**src/rtl/ex_operand_stage.sv**
```systemverilog
// Operand-delivery stage ahead of the ALU: MEM/WB forwarding,
// source select and a 2-entry skid buffer on a valid/ready handshake.
module ex_operand_stage #(
  parameter int DATA_W = 32,
  parameter int RA_W   = 5
) (
  input  logic              clk,
  input  logic              rst_n,
  input  logic              flush,
  input  logic              in_valid,
  output logic              in_ready,
  input  logic [3:0]        in_alu_op,
  input  logic [DATA_W-1:0] in_rs1_data,
  input  logic [DATA_W-1:0] in_rs2_data,
  input  logic [RA_W-1:0]   in_rs1_addr,
  input  logic [RA_W-1:0]   in_rs2_addr,
  input  logic [RA_W-1:0]   in_rd_addr,
  input  logic [DATA_W-1:0] in_pc,
  input  logic [DATA_W-1:0] in_imm,
  input  logic              in_src1_sel,
  input  logic              in_src2_sel,
  input  logic              fwd_mem_en,
  input  logic              fwd_wb_en,
  input  logic [RA_W-1:0]   fwd_mem_rd,
  input  logic [RA_W-1:0]   fwd_wb_rd,
  input  logic [DATA_W-1:0] fwd_mem_data,
  input  logic [DATA_W-1:0] fwd_wb_data,
  output logic              out_valid,
  input  logic              out_ready,
  output logic [3:0]        out_alu_op,
  output logic [DATA_W-1:0] out_in1,
  output logic [DATA_W-1:0] out_in2,
  output logic [DATA_W-1:0] out_store_data,
  output logic [RA_W-1:0]   out_rd_addr
);

  typedef struct packed {
    logic [3:0]        op;
    logic [DATA_W-1:0] in1;
    logic [DATA_W-1:0] in2;
    logic [DATA_W-1:0] sd;
    logic [RA_W-1:0]   rd;
  } beat_t;

  beat_t main_q, skid_q, nxt;
  logic  main_valid, skid_valid;
  logic  accept, take;
  logic  rs1_mem, rs1_wb, rs2_mem, rs2_wb;
  logic [DATA_W-1:0] fwd_rs1, fwd_rs2;

  // x0 never forwards; MEM wins over WB
  assign rs1_mem = (|in_rs1_addr) & fwd_mem_en
                 & (fwd_mem_rd == in_rs1_addr);
  assign rs1_wb  = (|in_rs1_addr) & fwd_wb_en
                 & (fwd_wb_rd == in_rs1_addr) & ~rs1_mem;
  assign rs2_mem = (|in_rs2_addr) & fwd_mem_en
                 & (fwd_mem_rd == in_rs2_addr);
  assign rs2_wb  = (|in_rs2_addr) & fwd_wb_en
                 & (fwd_wb_rd == in_rs2_addr) & ~rs2_mem;

  // resolve both sources and build the incoming payload
  always_comb begin
    fwd_rs1 = in_rs1_data;
    fwd_rs2 = in_rs2_data;
    unique case (1'b1)
      rs1_mem: fwd_rs1 = fwd_mem_data;
      rs1_wb:  fwd_rs1 = fwd_wb_data;
      default: fwd_rs1 = in_rs1_data;
    endcase
    unique case (1'b1)
      rs2_mem: fwd_rs2 = fwd_mem_data;
      rs2_wb:  fwd_rs2 = fwd_wb_data;
      default: fwd_rs2 = in_rs2_data;
    endcase
    nxt.op  = in_alu_op;
    nxt.in1 = in_src1_sel ? in_pc  : fwd_rs1;
    nxt.in2 = in_src2_sel ? in_imm : fwd_rs2;
    nxt.sd  = fwd_rs2;
    nxt.rd  = in_rd_addr;
  end

  assign in_ready = ~skid_valid;
  assign accept   = in_valid & in_ready;
  assign take     = main_valid & out_ready;

  // main/skid occupancy and payload capture
  always_ff @(posedge clk or negedge rst_n) begin
    if (!rst_n) begin
      main_valid <= 1'b0;
      skid_valid <= 1'b0;
      main_q     <= '0;
      skid_q     <= '0;
    end else if (flush) begin
      main_valid <= 1'b0;
      skid_valid <= 1'b0;
    end else if (skid_valid) begin
      if (take) begin
        main_q     <= skid_q;
        skid_valid <= 1'b0;
      end
    end else if (!main_valid || take) begin
      main_valid <= accept;
      if (accept) main_q <= nxt;
    end else if (accept) begin
      skid_valid <= 1'b1;
      skid_q     <= nxt;
    end
  end

  assign out_valid      = main_valid;
  assign out_alu_op     = main_q.op;
  assign out_in1        = main_q.in1;
  assign out_in2        = main_q.in2;
  assign out_store_data = main_q.sd;
  assign out_rd_addr    = main_q.rd;

endmodule

```
**config.mk**
```make
export PLATFORM = asap7
export DESIGN_NAME = ex_operand_stage
export DESIGN_NICKNAME = d
export VERILOG_FILES = /design/src/rtl/ex_operand_stage.sv
export SDC_FILE = /design/constraint.sdc
export NUM_CORES = 1
export LEC_CHECK = 0
export BUFFER_PORTS_ARGS = -buffer_cell BUFx2_ASAP7_75t_R
export CAP_MARGIN = 20
export CORE_ASPECT_RATIO = 2
export CORE_MARGIN = 1
export CORE_UTILIZATION = 40
export CORNER = BC
export CTS_BUF_LIST = BUFx4_ASAP7_75t_R BUFx8_ASAP7_75t_R
export DETAILED_ROUTE_END_ITERATION = 10
export SLEW_MARGIN = 20
export SYNTH_ARGS = -nofsm -noshare
export SYNTH_HDL_FRONTEND = slang
export SYNTH_SLANG_ARGS = --single-unit
```
**constraint.sdc**
```tcl
# times in ps, capacitances in fF
create_clock -name clk -period 278 [get_ports clk]
set_clock_uncertainty 15 [all_clocks]
set_input_delay 55.6 -clock clk [delete_from_list [all_inputs] [get_ports clk]]
set_output_delay 55.6 -clock clk [all_outputs]
set_load 5 [all_outputs]
```
; Word-level counts from Yosys, hierarchy flattened
; Index checks and enable logic that the tools add are counted.
[word_totals]
reg_bits = 212
output_inout_bits = 107
inputBits = 230
word_cells = 61
[op_classes]
muxes = 16
reduce_logical = 10
eq_ne = 6
n_bitwise = 17
[ops]
columns = cell, n
row1 = $mux W105, 4
row2 = $pmux W32 S2, 2
row3 = $mux W32, 2
row4 = $eq A5 B5 Y1, 4
row5 = $and A1 B1 Y1, 12
row6 = $reduce_or A5 Y1, 2
row7 = $mux W1, 8
row8 = $reduce_and A4 Y1, 2
row9 = $reduce_bool A2 Y1, 3
row10 = $not A1 Y1, 5
row11 = $ne A2 B1 Y1 const B, 1
row12 = $ne A2 B2 Y1 const B, 1
row13 = $reduce_and A2 Y1, 1
row14 = $logic_not A1 Y1, 1
row15 = $logic_or A1 B1 Y1, 1

; Longest topological paths before layout
; Gate-level depths: netlist (run 1).
[depth]
word_depth = 10
ltp_mapped = 8

; Least setup slack after synthesis (run 1)
; Ideal clock, no wire load.
[synth_timing]
path_kind = register -> register
startpoint = register skid_valid
endpoint = register main_q, in the netlist out_in2[31]
stages_incl_launch_ff = 7
required_ps = 248.2
synth_period_minus_slack_ps = 235.2
setup_slack_ps = 42.8
arrival_ps = 205.4
path_cell_list = DFFASRHQNx1 > BUFx2 > AOI221x1 > NAND2x1 > BUFx2 > AO21x1 > OA211x2
[synth_between]
elab_chain_cells = 4
word_cells_on_any_way = 7
classes_between = eq/ne (1) / mux (1) / bitwise (2) / reduce/logical (3)
[synth_lines]
columns = element, line
row1 = start: declaration, 46  ; logic main_valid, skid_valid;
row2 = start signal: assignment, 90  ; skid_valid <= 1'b0;
row3 = start signal: assignment, 95  ; skid_valid <= 1'b0;
row4 = start signal: assignment, 99  ; skid_valid <= 1'b0;
row5 = $not A1 Y1 (no line), --
row6 = $and A1 B1 Y1, 83  ; assign accept = in_valid & in_ready;
row7 = $reduce_bool A2 Y1 (no line), --
row8 = $reduce_and A4 Y1 (no line), --
row9 = end signal: assignment, 98  ; main_q <= skid_q;
row10 = end signal: assignment, 103  ; if (accept) main_q <= nxt;
row11 = end: declaration, 45  ; beat_t main_q, skid_q, nxt;
; Parallel ways exist; a longest one is shown, timed or not.
; A chain may end at the register's enable or synchronous reset.

; Worst setup path after layout (run 1)
[layout_timing]
startpoint = register skid_valid
endpoint = output in_ready
[layout_between]
elab_chain_cells = 1
[layout_lines]
columns = element, line
row1 = $not A1 Y1 (no line), --
row2 = end: declaration, 11  ; output logic in_ready,
; Every way passes these cells.

==> impl_metrics.yaml, run 1 <==
status:
  run_status: "finished, final reports clean"
routing:
  drt-pass1-iter-count: 4
  m4_wirelength_um: 817
  ant_nets: 0
  detail_route.vias_per_cell: 7.85
  route.layer.m2.wl_um: 2410
  m3RoutedLength_um: 2930
  maxUsedRoutingLayer: "M6"
  wl_per_cell_um: 2.80
  routed_wire_length_um: 6350
  vias: 17794
  drt_drc_violations_left: 0
  detail_route.iter0.violations: 350
setup_path:
  path_cells: "BUFx3 -> BUFx2"
  cp.required_ps: 207
  cp_top_family: "flip-flops"
  cp_data_arrival_time_ps: 198
  critical_path_class: "flop to output port"
  slowest_delay_ps: 69
  cpMaxStageDelayCell: "DFFASRHQNx1_ASAP7_75t_R"
  worst-path-buf-inv: 2
  worstPathMaxFanout: 16
  endpoint_kind: "output port"
  critical_path.startpoint_type: "flop"
timing:
  totalNegativeSetupSlack_ps: 0
  finalCritPeriodShare_pct: 96.6
  hold-worst-slack_ps: 3.86
  slew_headroom_pct: 45.8
  grt_setup_unrepaired: "false"
  final_period_minus_worst_setup_slack_ps: 269
  timing.final.max_slew_violations: 0
  fmaxAchievable_ghz: 3.72
  finalSetupViolCount: 0
  finalHoldViolations: 0
  tightest_slew_ps: 174
power_and_ir_drop:
  cellLeakagePower_nw: 125
  p_per_area_nw_per_um2: 17100
  p_total_mw: 4.31
  vdd.ir_drop.worst_mv: 7.16
finish:
  drive_gt1_share_pct: 43.6
  nFillCells: 2765
  num-nets-final: 2245
  antenna_diode_count: 0
  synthToLayoutAreaGrowth_pct: 22.5
global_route:
  grt_pass1_vias: 15980
  global_route_wire_length_before_repair_um: 9360
  grt_overflow_total: 0
  grt_max_degree: 100
  groute.usage.overall_pct: 12.1
place:
  place_congestion: 0.584
  io_buffer_count: 336
  detailed_place_hpwl_um: 4670
yosys:
  syn-mean-instance-area_um2: 0.138
  yosysUniqueCellTypes: 39
  dominantRegCellSynth: "DFFASRHQNx1_ASAP7_75t_R"
  syn_area_um2: 205
  post_synth_most_frequent_cells: "OA21x2_ASAP7_75t_R, DFFASRHQNx1_ASAP7_75t_R, INVx1_ASAP7_75t_R"
  synth.most_common_cell: "OA21x2_ASAP7_75t_R"
  post_synth_inst_count: 1486
  synth.top_cells.by_area: "DFFASRHQNx1_ASAP7_75t_R, OA21x2_ASAP7_75t_R, AO21x1_ASAP7_75t_R"
  yosysWarningCount: 1
  async_flop_share_pct: 100
  ys_seq_area_share_pct: 39.2
  yosys_register_bits: 212
  proportion_of_netlist_area_held_by_the_largest_area_contributor_pct: 39.2
  yosys.area.top_type: "DFFASRHQNx1_ASAP7_75t_R"
clock_tree:
  htreeDepth: 1
  cts.path.max_buffers: 3
  clock_latency_ps: 63
  cts_tree: "built"
  cts.root.buffer_cell: "BUFx8_ASAP7_75t_R"
  count_of_clock_tree_sinks: 212
  cts-buffers-inserted: 24
  clkTransAtPathRegs_ps: 12
die:
  rows: 118
  die_width_um: 18.0
  die_ar_um2: 613
  die_height_um: 34.0
  start_util_pct: 40.3
  boundaryPins: 337
  core-area_um2: 509
flow_run:
  number_of_max_cap_violations: 0
min_path:
  hold_class: "input pin to flop"
## per-layer routing
layer	up-vias	track usage (%)
M7	-	0
M5	2	2.54
M1	6258	-
M3	1373	23.1
M4	157	4.13
M6	0	0.0820
M2	10004	29.6
## power breakdown
group,internal (mW),switching (mW),total [mW]
combinational,0.729,0.852,1.58
sequential,1.48,0.208,1.69
clock,0.608,0.431,1.04
## per-stage QoR
stage | worst slack [ps] | utilization, % | area (um^2) | instances
2_1_floorplan | 42.8 | - | 215 | 1697
3_3_place_gp | 15.8 | 47.6 | 243 | 2195
3_5_place_dp | 13.5 | 47.6 | 243 | 2195
4_1_cts | 6.79 | 49.4 | 252 | 2266
5_1_grt | 2.60 | 49.4 | 252 | 2266
6_report | 9.46 | 49.4 | 252 | 2266
## cell type report
type | instances | area, um^2 | area share [%]
multi-input combinational | 959 | 106 | 42.2
tap | 236 | 6.88 | 2.74
tie | 212 | 9.27 | 3.69
timing repair buffer | 437 | 34.6 | 13.8
sequential | 212 | 80.4 | 32.0
clock buffer | 40 | 6.63 | 2.64
inverter | 169 | 7.42 | 2.95
clock inverter | 1 | 0.0729 | 0.0290
## worst reg2reg max path: cells and delay by family, from the launching register on
family	cells	stage delay, ps
AOI/OAI and AO/OA	3	81
buffers and inverters	1	48
DFF	1	69
and+or+nand+nor	1	26
## registers in the layout, indices dropped and copies added, names as in the netlist
register        cells
out_store_data     32
skid_q            105
skid_valid          1
out_alu_op          4
out_in1            32
out_rd_addr         5
out_in2            32
out_valid           1
## cell usage in the layout, fill, tap and decap left out, types with 35 or more instances in the layout
cell type and instances:
TIEHIx1_ASAP7_75t_R 212, AO21x1_ASAP7_75t_R 139, NAND2x1_ASAP7_75t_R 78, AOI21x1_ASAP7_75t_R 42
DFFASRHQNx1_ASAP7_75t_R 212, BUFx3_ASAP7_75t_R 42, OA22x2_ASAP7_75t_R 44, BUFx2_ASAP7_75t_R 365
AO221x1_ASAP7_75t_R 64, INVx1_ASAP7_75t_R 167, BUFx8_ASAP7_75t_R 35, AO22x1_ASAP7_75t_R 35
OA211x2_ASAP7_75t_R 42, OA21x2_ASAP7_75t_R 264
## kinds of logic after synthesis
| kind of cell | share of synthesized area [%] |
|---|---|
| AO/OA/AOI/OAI | 40.3 |
| AND/OR/NAND/NOR | 10.2 |
| buffers and inverters | 9.11 |
| flip-flops | 39.2 |
| XOR/XNOR | 1.26 |
| other | 0.0213 |
## final timing paths
kind                                    start                  to  slack [ps]  cells past startpoint
setup / recovery                   skid_valid            in_ready           9                      2
hold / removal                  in_rd_addr[0]           skid_q[0]           4                      3
setup reg to reg                   skid_valid      out_rd_addr[2]          23                      5
hold reg to reg            out_store_data[26]  out_store_data[26]          24                      1
max in group asynchronous               rst_n          skid_q[27]         187                      3
min in group asynchronous               rst_n          skid_q[65]          12                      3
## what timing repair did
item / in CTS / in global routing
endpoints found under the setup margin: 0 / 0
hold endpoints to repair: 26 / 0
hold buffers: 30 / 0
gates resized for setup: 0 / 0
setup buffers: 0 / 0
Note: power is estimated with default switching activity, not from simulation.
==> run 2, diff against run 1 <==
--- a/config.mk
+++ b/config.mk
@@ -7,12 +7,15 @@
 export LEC_CHECK = 0
 export BUFFER_PORTS_ARGS = -buffer_cell BUFx2_ASAP7_75t_R
 export CAP_MARGIN = 20
+export CELL_PAD_IN_SITES_DETAIL_PLACEMENT = 0
+export CELL_PAD_IN_SITES_GLOBAL_PLACEMENT = 2
 export CORE_ASPECT_RATIO = 2
 export CORE_MARGIN = 1
-export CORE_UTILIZATION = 40
+export CORE_UTILIZATION = 37
 export CORNER = BC
 export CTS_BUF_LIST = BUFx4_ASAP7_75t_R BUFx8_ASAP7_75t_R
 export DETAILED_ROUTE_END_ITERATION = 10
+export PLACE_DENSITY_LB_ADDON = 0.1
 export SLEW_MARGIN = 20
 export SYNTH_ARGS = -nofsm -noshare
 export SYNTH_HDL_FRONTEND = slang
==> impl_metrics.yaml, run 2 (synthesized netlist as in run 1, its figures left out) <==
status:
  run_status: "finished, final reports clean"
finish:
  final_core_utilization_pct: 45.7
  num-nets-final: 2252
  flip_flop_count_of_the_largest_register_after_layout: 105
  drive_gt1_share_pct: 43.8
  multi_input_comb_area_um2: 106
  area_of_all_placed_cells_without_fillers_um2: 252
  register_bank_with_the_most_flops: "skid_q"
  final_cell_mix: "BUFx2_ASAP7_75t_R, OA21x2_ASAP7_75t_R, DFFASRHQNx1_ASAP7_75t_R, TIEHIx1_ASAP7_75t_R, INVx1_ASAP7_75t_R"
  antenna_diode_count: 0
  synthToLayoutAreaGrowth_pct: 22.5
  area.sequential_um2: 80.4
  nFillCells: 2944
  layout.cells.most_common: "BUFx2_ASAP7_75t_R"
global_route:
  grt_max_degree: 65
  groute.usage.overall_pct: 12.4
  grt_pass1_vias: 15999
  global_route_wire_length_before_repair_um: 9960
  grt_overflow_total: 0
place:
  placed_area_um2: 242
  place_congestion: 0.578
  io_buffer_count: 336
  detailed_place_hpwl_um: 5140
setup_path:
  endpoint_kind: "output port"
  cp_data_arrival_time_ps: 196
  critical_path.startpoint_type: "flop"
  worstPathMaxFanout: 48
  critical_path_class: "flop to output port"
  cp.required_ps: 207
clock_tree:
  clock_latency_ps: 64
  cts.root.buffer_cell: "BUFx8_ASAP7_75t_R"
  cts-buffers-inserted: 24
  cts_tree: "built"
  count_of_clock_tree_sinks: 212
  clkTransAtPathRegs_ps: 13
  htreeDepth: 1
  cts.path.max_buffers: 3
  post_cts.resized_instances: 0
die:
  boundaryPins: 337
  die_height_um: 35.3
  die_width_um: 18.7
  start_util_pct: 37.3
  core-area_um2: 551
  rows: 123
  die_ar_um2: 659
routing:
  detail_route.vias_per_cell: 7.86
  routed_wire_length_um: 6970
  drt_drc_violations_left: 0
  detail_route.iter0.violations: 499
  ant_nets: 0
  vias: 17912
  drt-pass1-iter-count: 5
  wl_per_cell_um: 3.06
timing:
  final_period_minus_worst_setup_slack_ps: 267
  fmaxAchievable_ghz: 3.75
  slew_headroom_pct: 44.2
  totalNegativeSetupSlack_ps: 0
  finalCritPeriodShare_pct: 95.9
  finalSetupViolCount: 0
  tightest_slew_ps: 179
  grt_setup_unrepaired: "false"
  timing.final.max_slew_violations: 0
  finalHoldViolations: 0
power_and_ir_drop:
  vdd.ir_drop.worst_mv: 7.48
  cellLeakagePower_nw: 124
  p_per_area_nw_per_um2: 16900
min_path:
  hold_class: "input pin to flop"
flow_run:
  number_of_max_cap_violations: 0
run 2: cell count changes in the layout (fill, tap and decap cells not counted), moves of 2 or more:
| cell | change |
|---|---|
| BUFx3_ASAP7_75t_R | -9 |
| BUFx2_ASAP7_75t_R | +16 |
| BUFx4_ASAP7_75t_R | +2 |
| BUFx8_ASAP7_75t_R | -5 |
run 2: metrics by stage:
stage / instances / hold slack (ps) / power (mW) / worst slack (ps)
finish: 2280 / 5.00 / 4.25 / 11.3
floorplan: 1697 / 22.2 / 2.85 / 42.8
global placement: 2196 / 23.3 / 3.27 / 9.01
global route: 2280 / 0.470 / 4.38 / 3.59
detailed placement: 2196 / 23.3 / 3.28 / 7.12
CTS: 2280 / 0.00954 / 4.27 / 8.87
run 2: critical path: stages, from the launching register on:
cell,delay [ps]
DFFASRHQNx1_ASAP7_75t_R,59
BUFx6f_ASAP7_75t_R,31
BUFx2_ASAP7_75t_R,31
run 2: per-layer routing:
layer	global-route usage, %	wire length [um]	vias to the layer above
M3	26.6	3550	1331
M5	2.48	188	2
M2	27.2	2430	10174
M6	0	0	0
M1	-	-	6268
M7	0	0	-
M4	4.15	799	137
run 2: layout make-up:
| type | count | area share [%] |
|---|---|---|
| multi-input cells | 959 | 42.2 |
| inverters | 169 | 2.95 |
| flip-flops and latches | 212 | 32.0 |
| clock buffers | 37 | 2.37 |
| tie cells | 212 | 3.69 |
| repair buffers | 444 | 13.9 |
| clock inverters | 1 | 0.0348 |
| well taps | 246 | 2.85 |
run 2: final timing paths:
check	startpoint	to	slack (ps)	depth (start not counted)
max	skid_valid	in_ready	11	2
min	in_pc[16]	skid_q[85]	5	3
max reg2reg	skid_valid	out_rd_addr[0]	18	5
min reg2reg	out_store_data[22]	out_store_data[22]	24	1
max in group asynchronous	rst_n	out_in1[20]	197	3
min in group asynchronous	rst_n	skid_q[52]	18	3
run 2: power by group:
| group | switching [mW] | internal (mW) |
|---|---|---|
| combinational | 0.865 | 0.729 |
| sequential | 0.202 | 1.48 |
| clock | 0.431 | 0.546 |
| total | 1.50 | 2.76 |
run 2: what timing repair did:
action | CTS | global route
setup buffers | 0 | 0
hold buffers | 46 | 0
endpoints found under the hold margin | 62 | 0
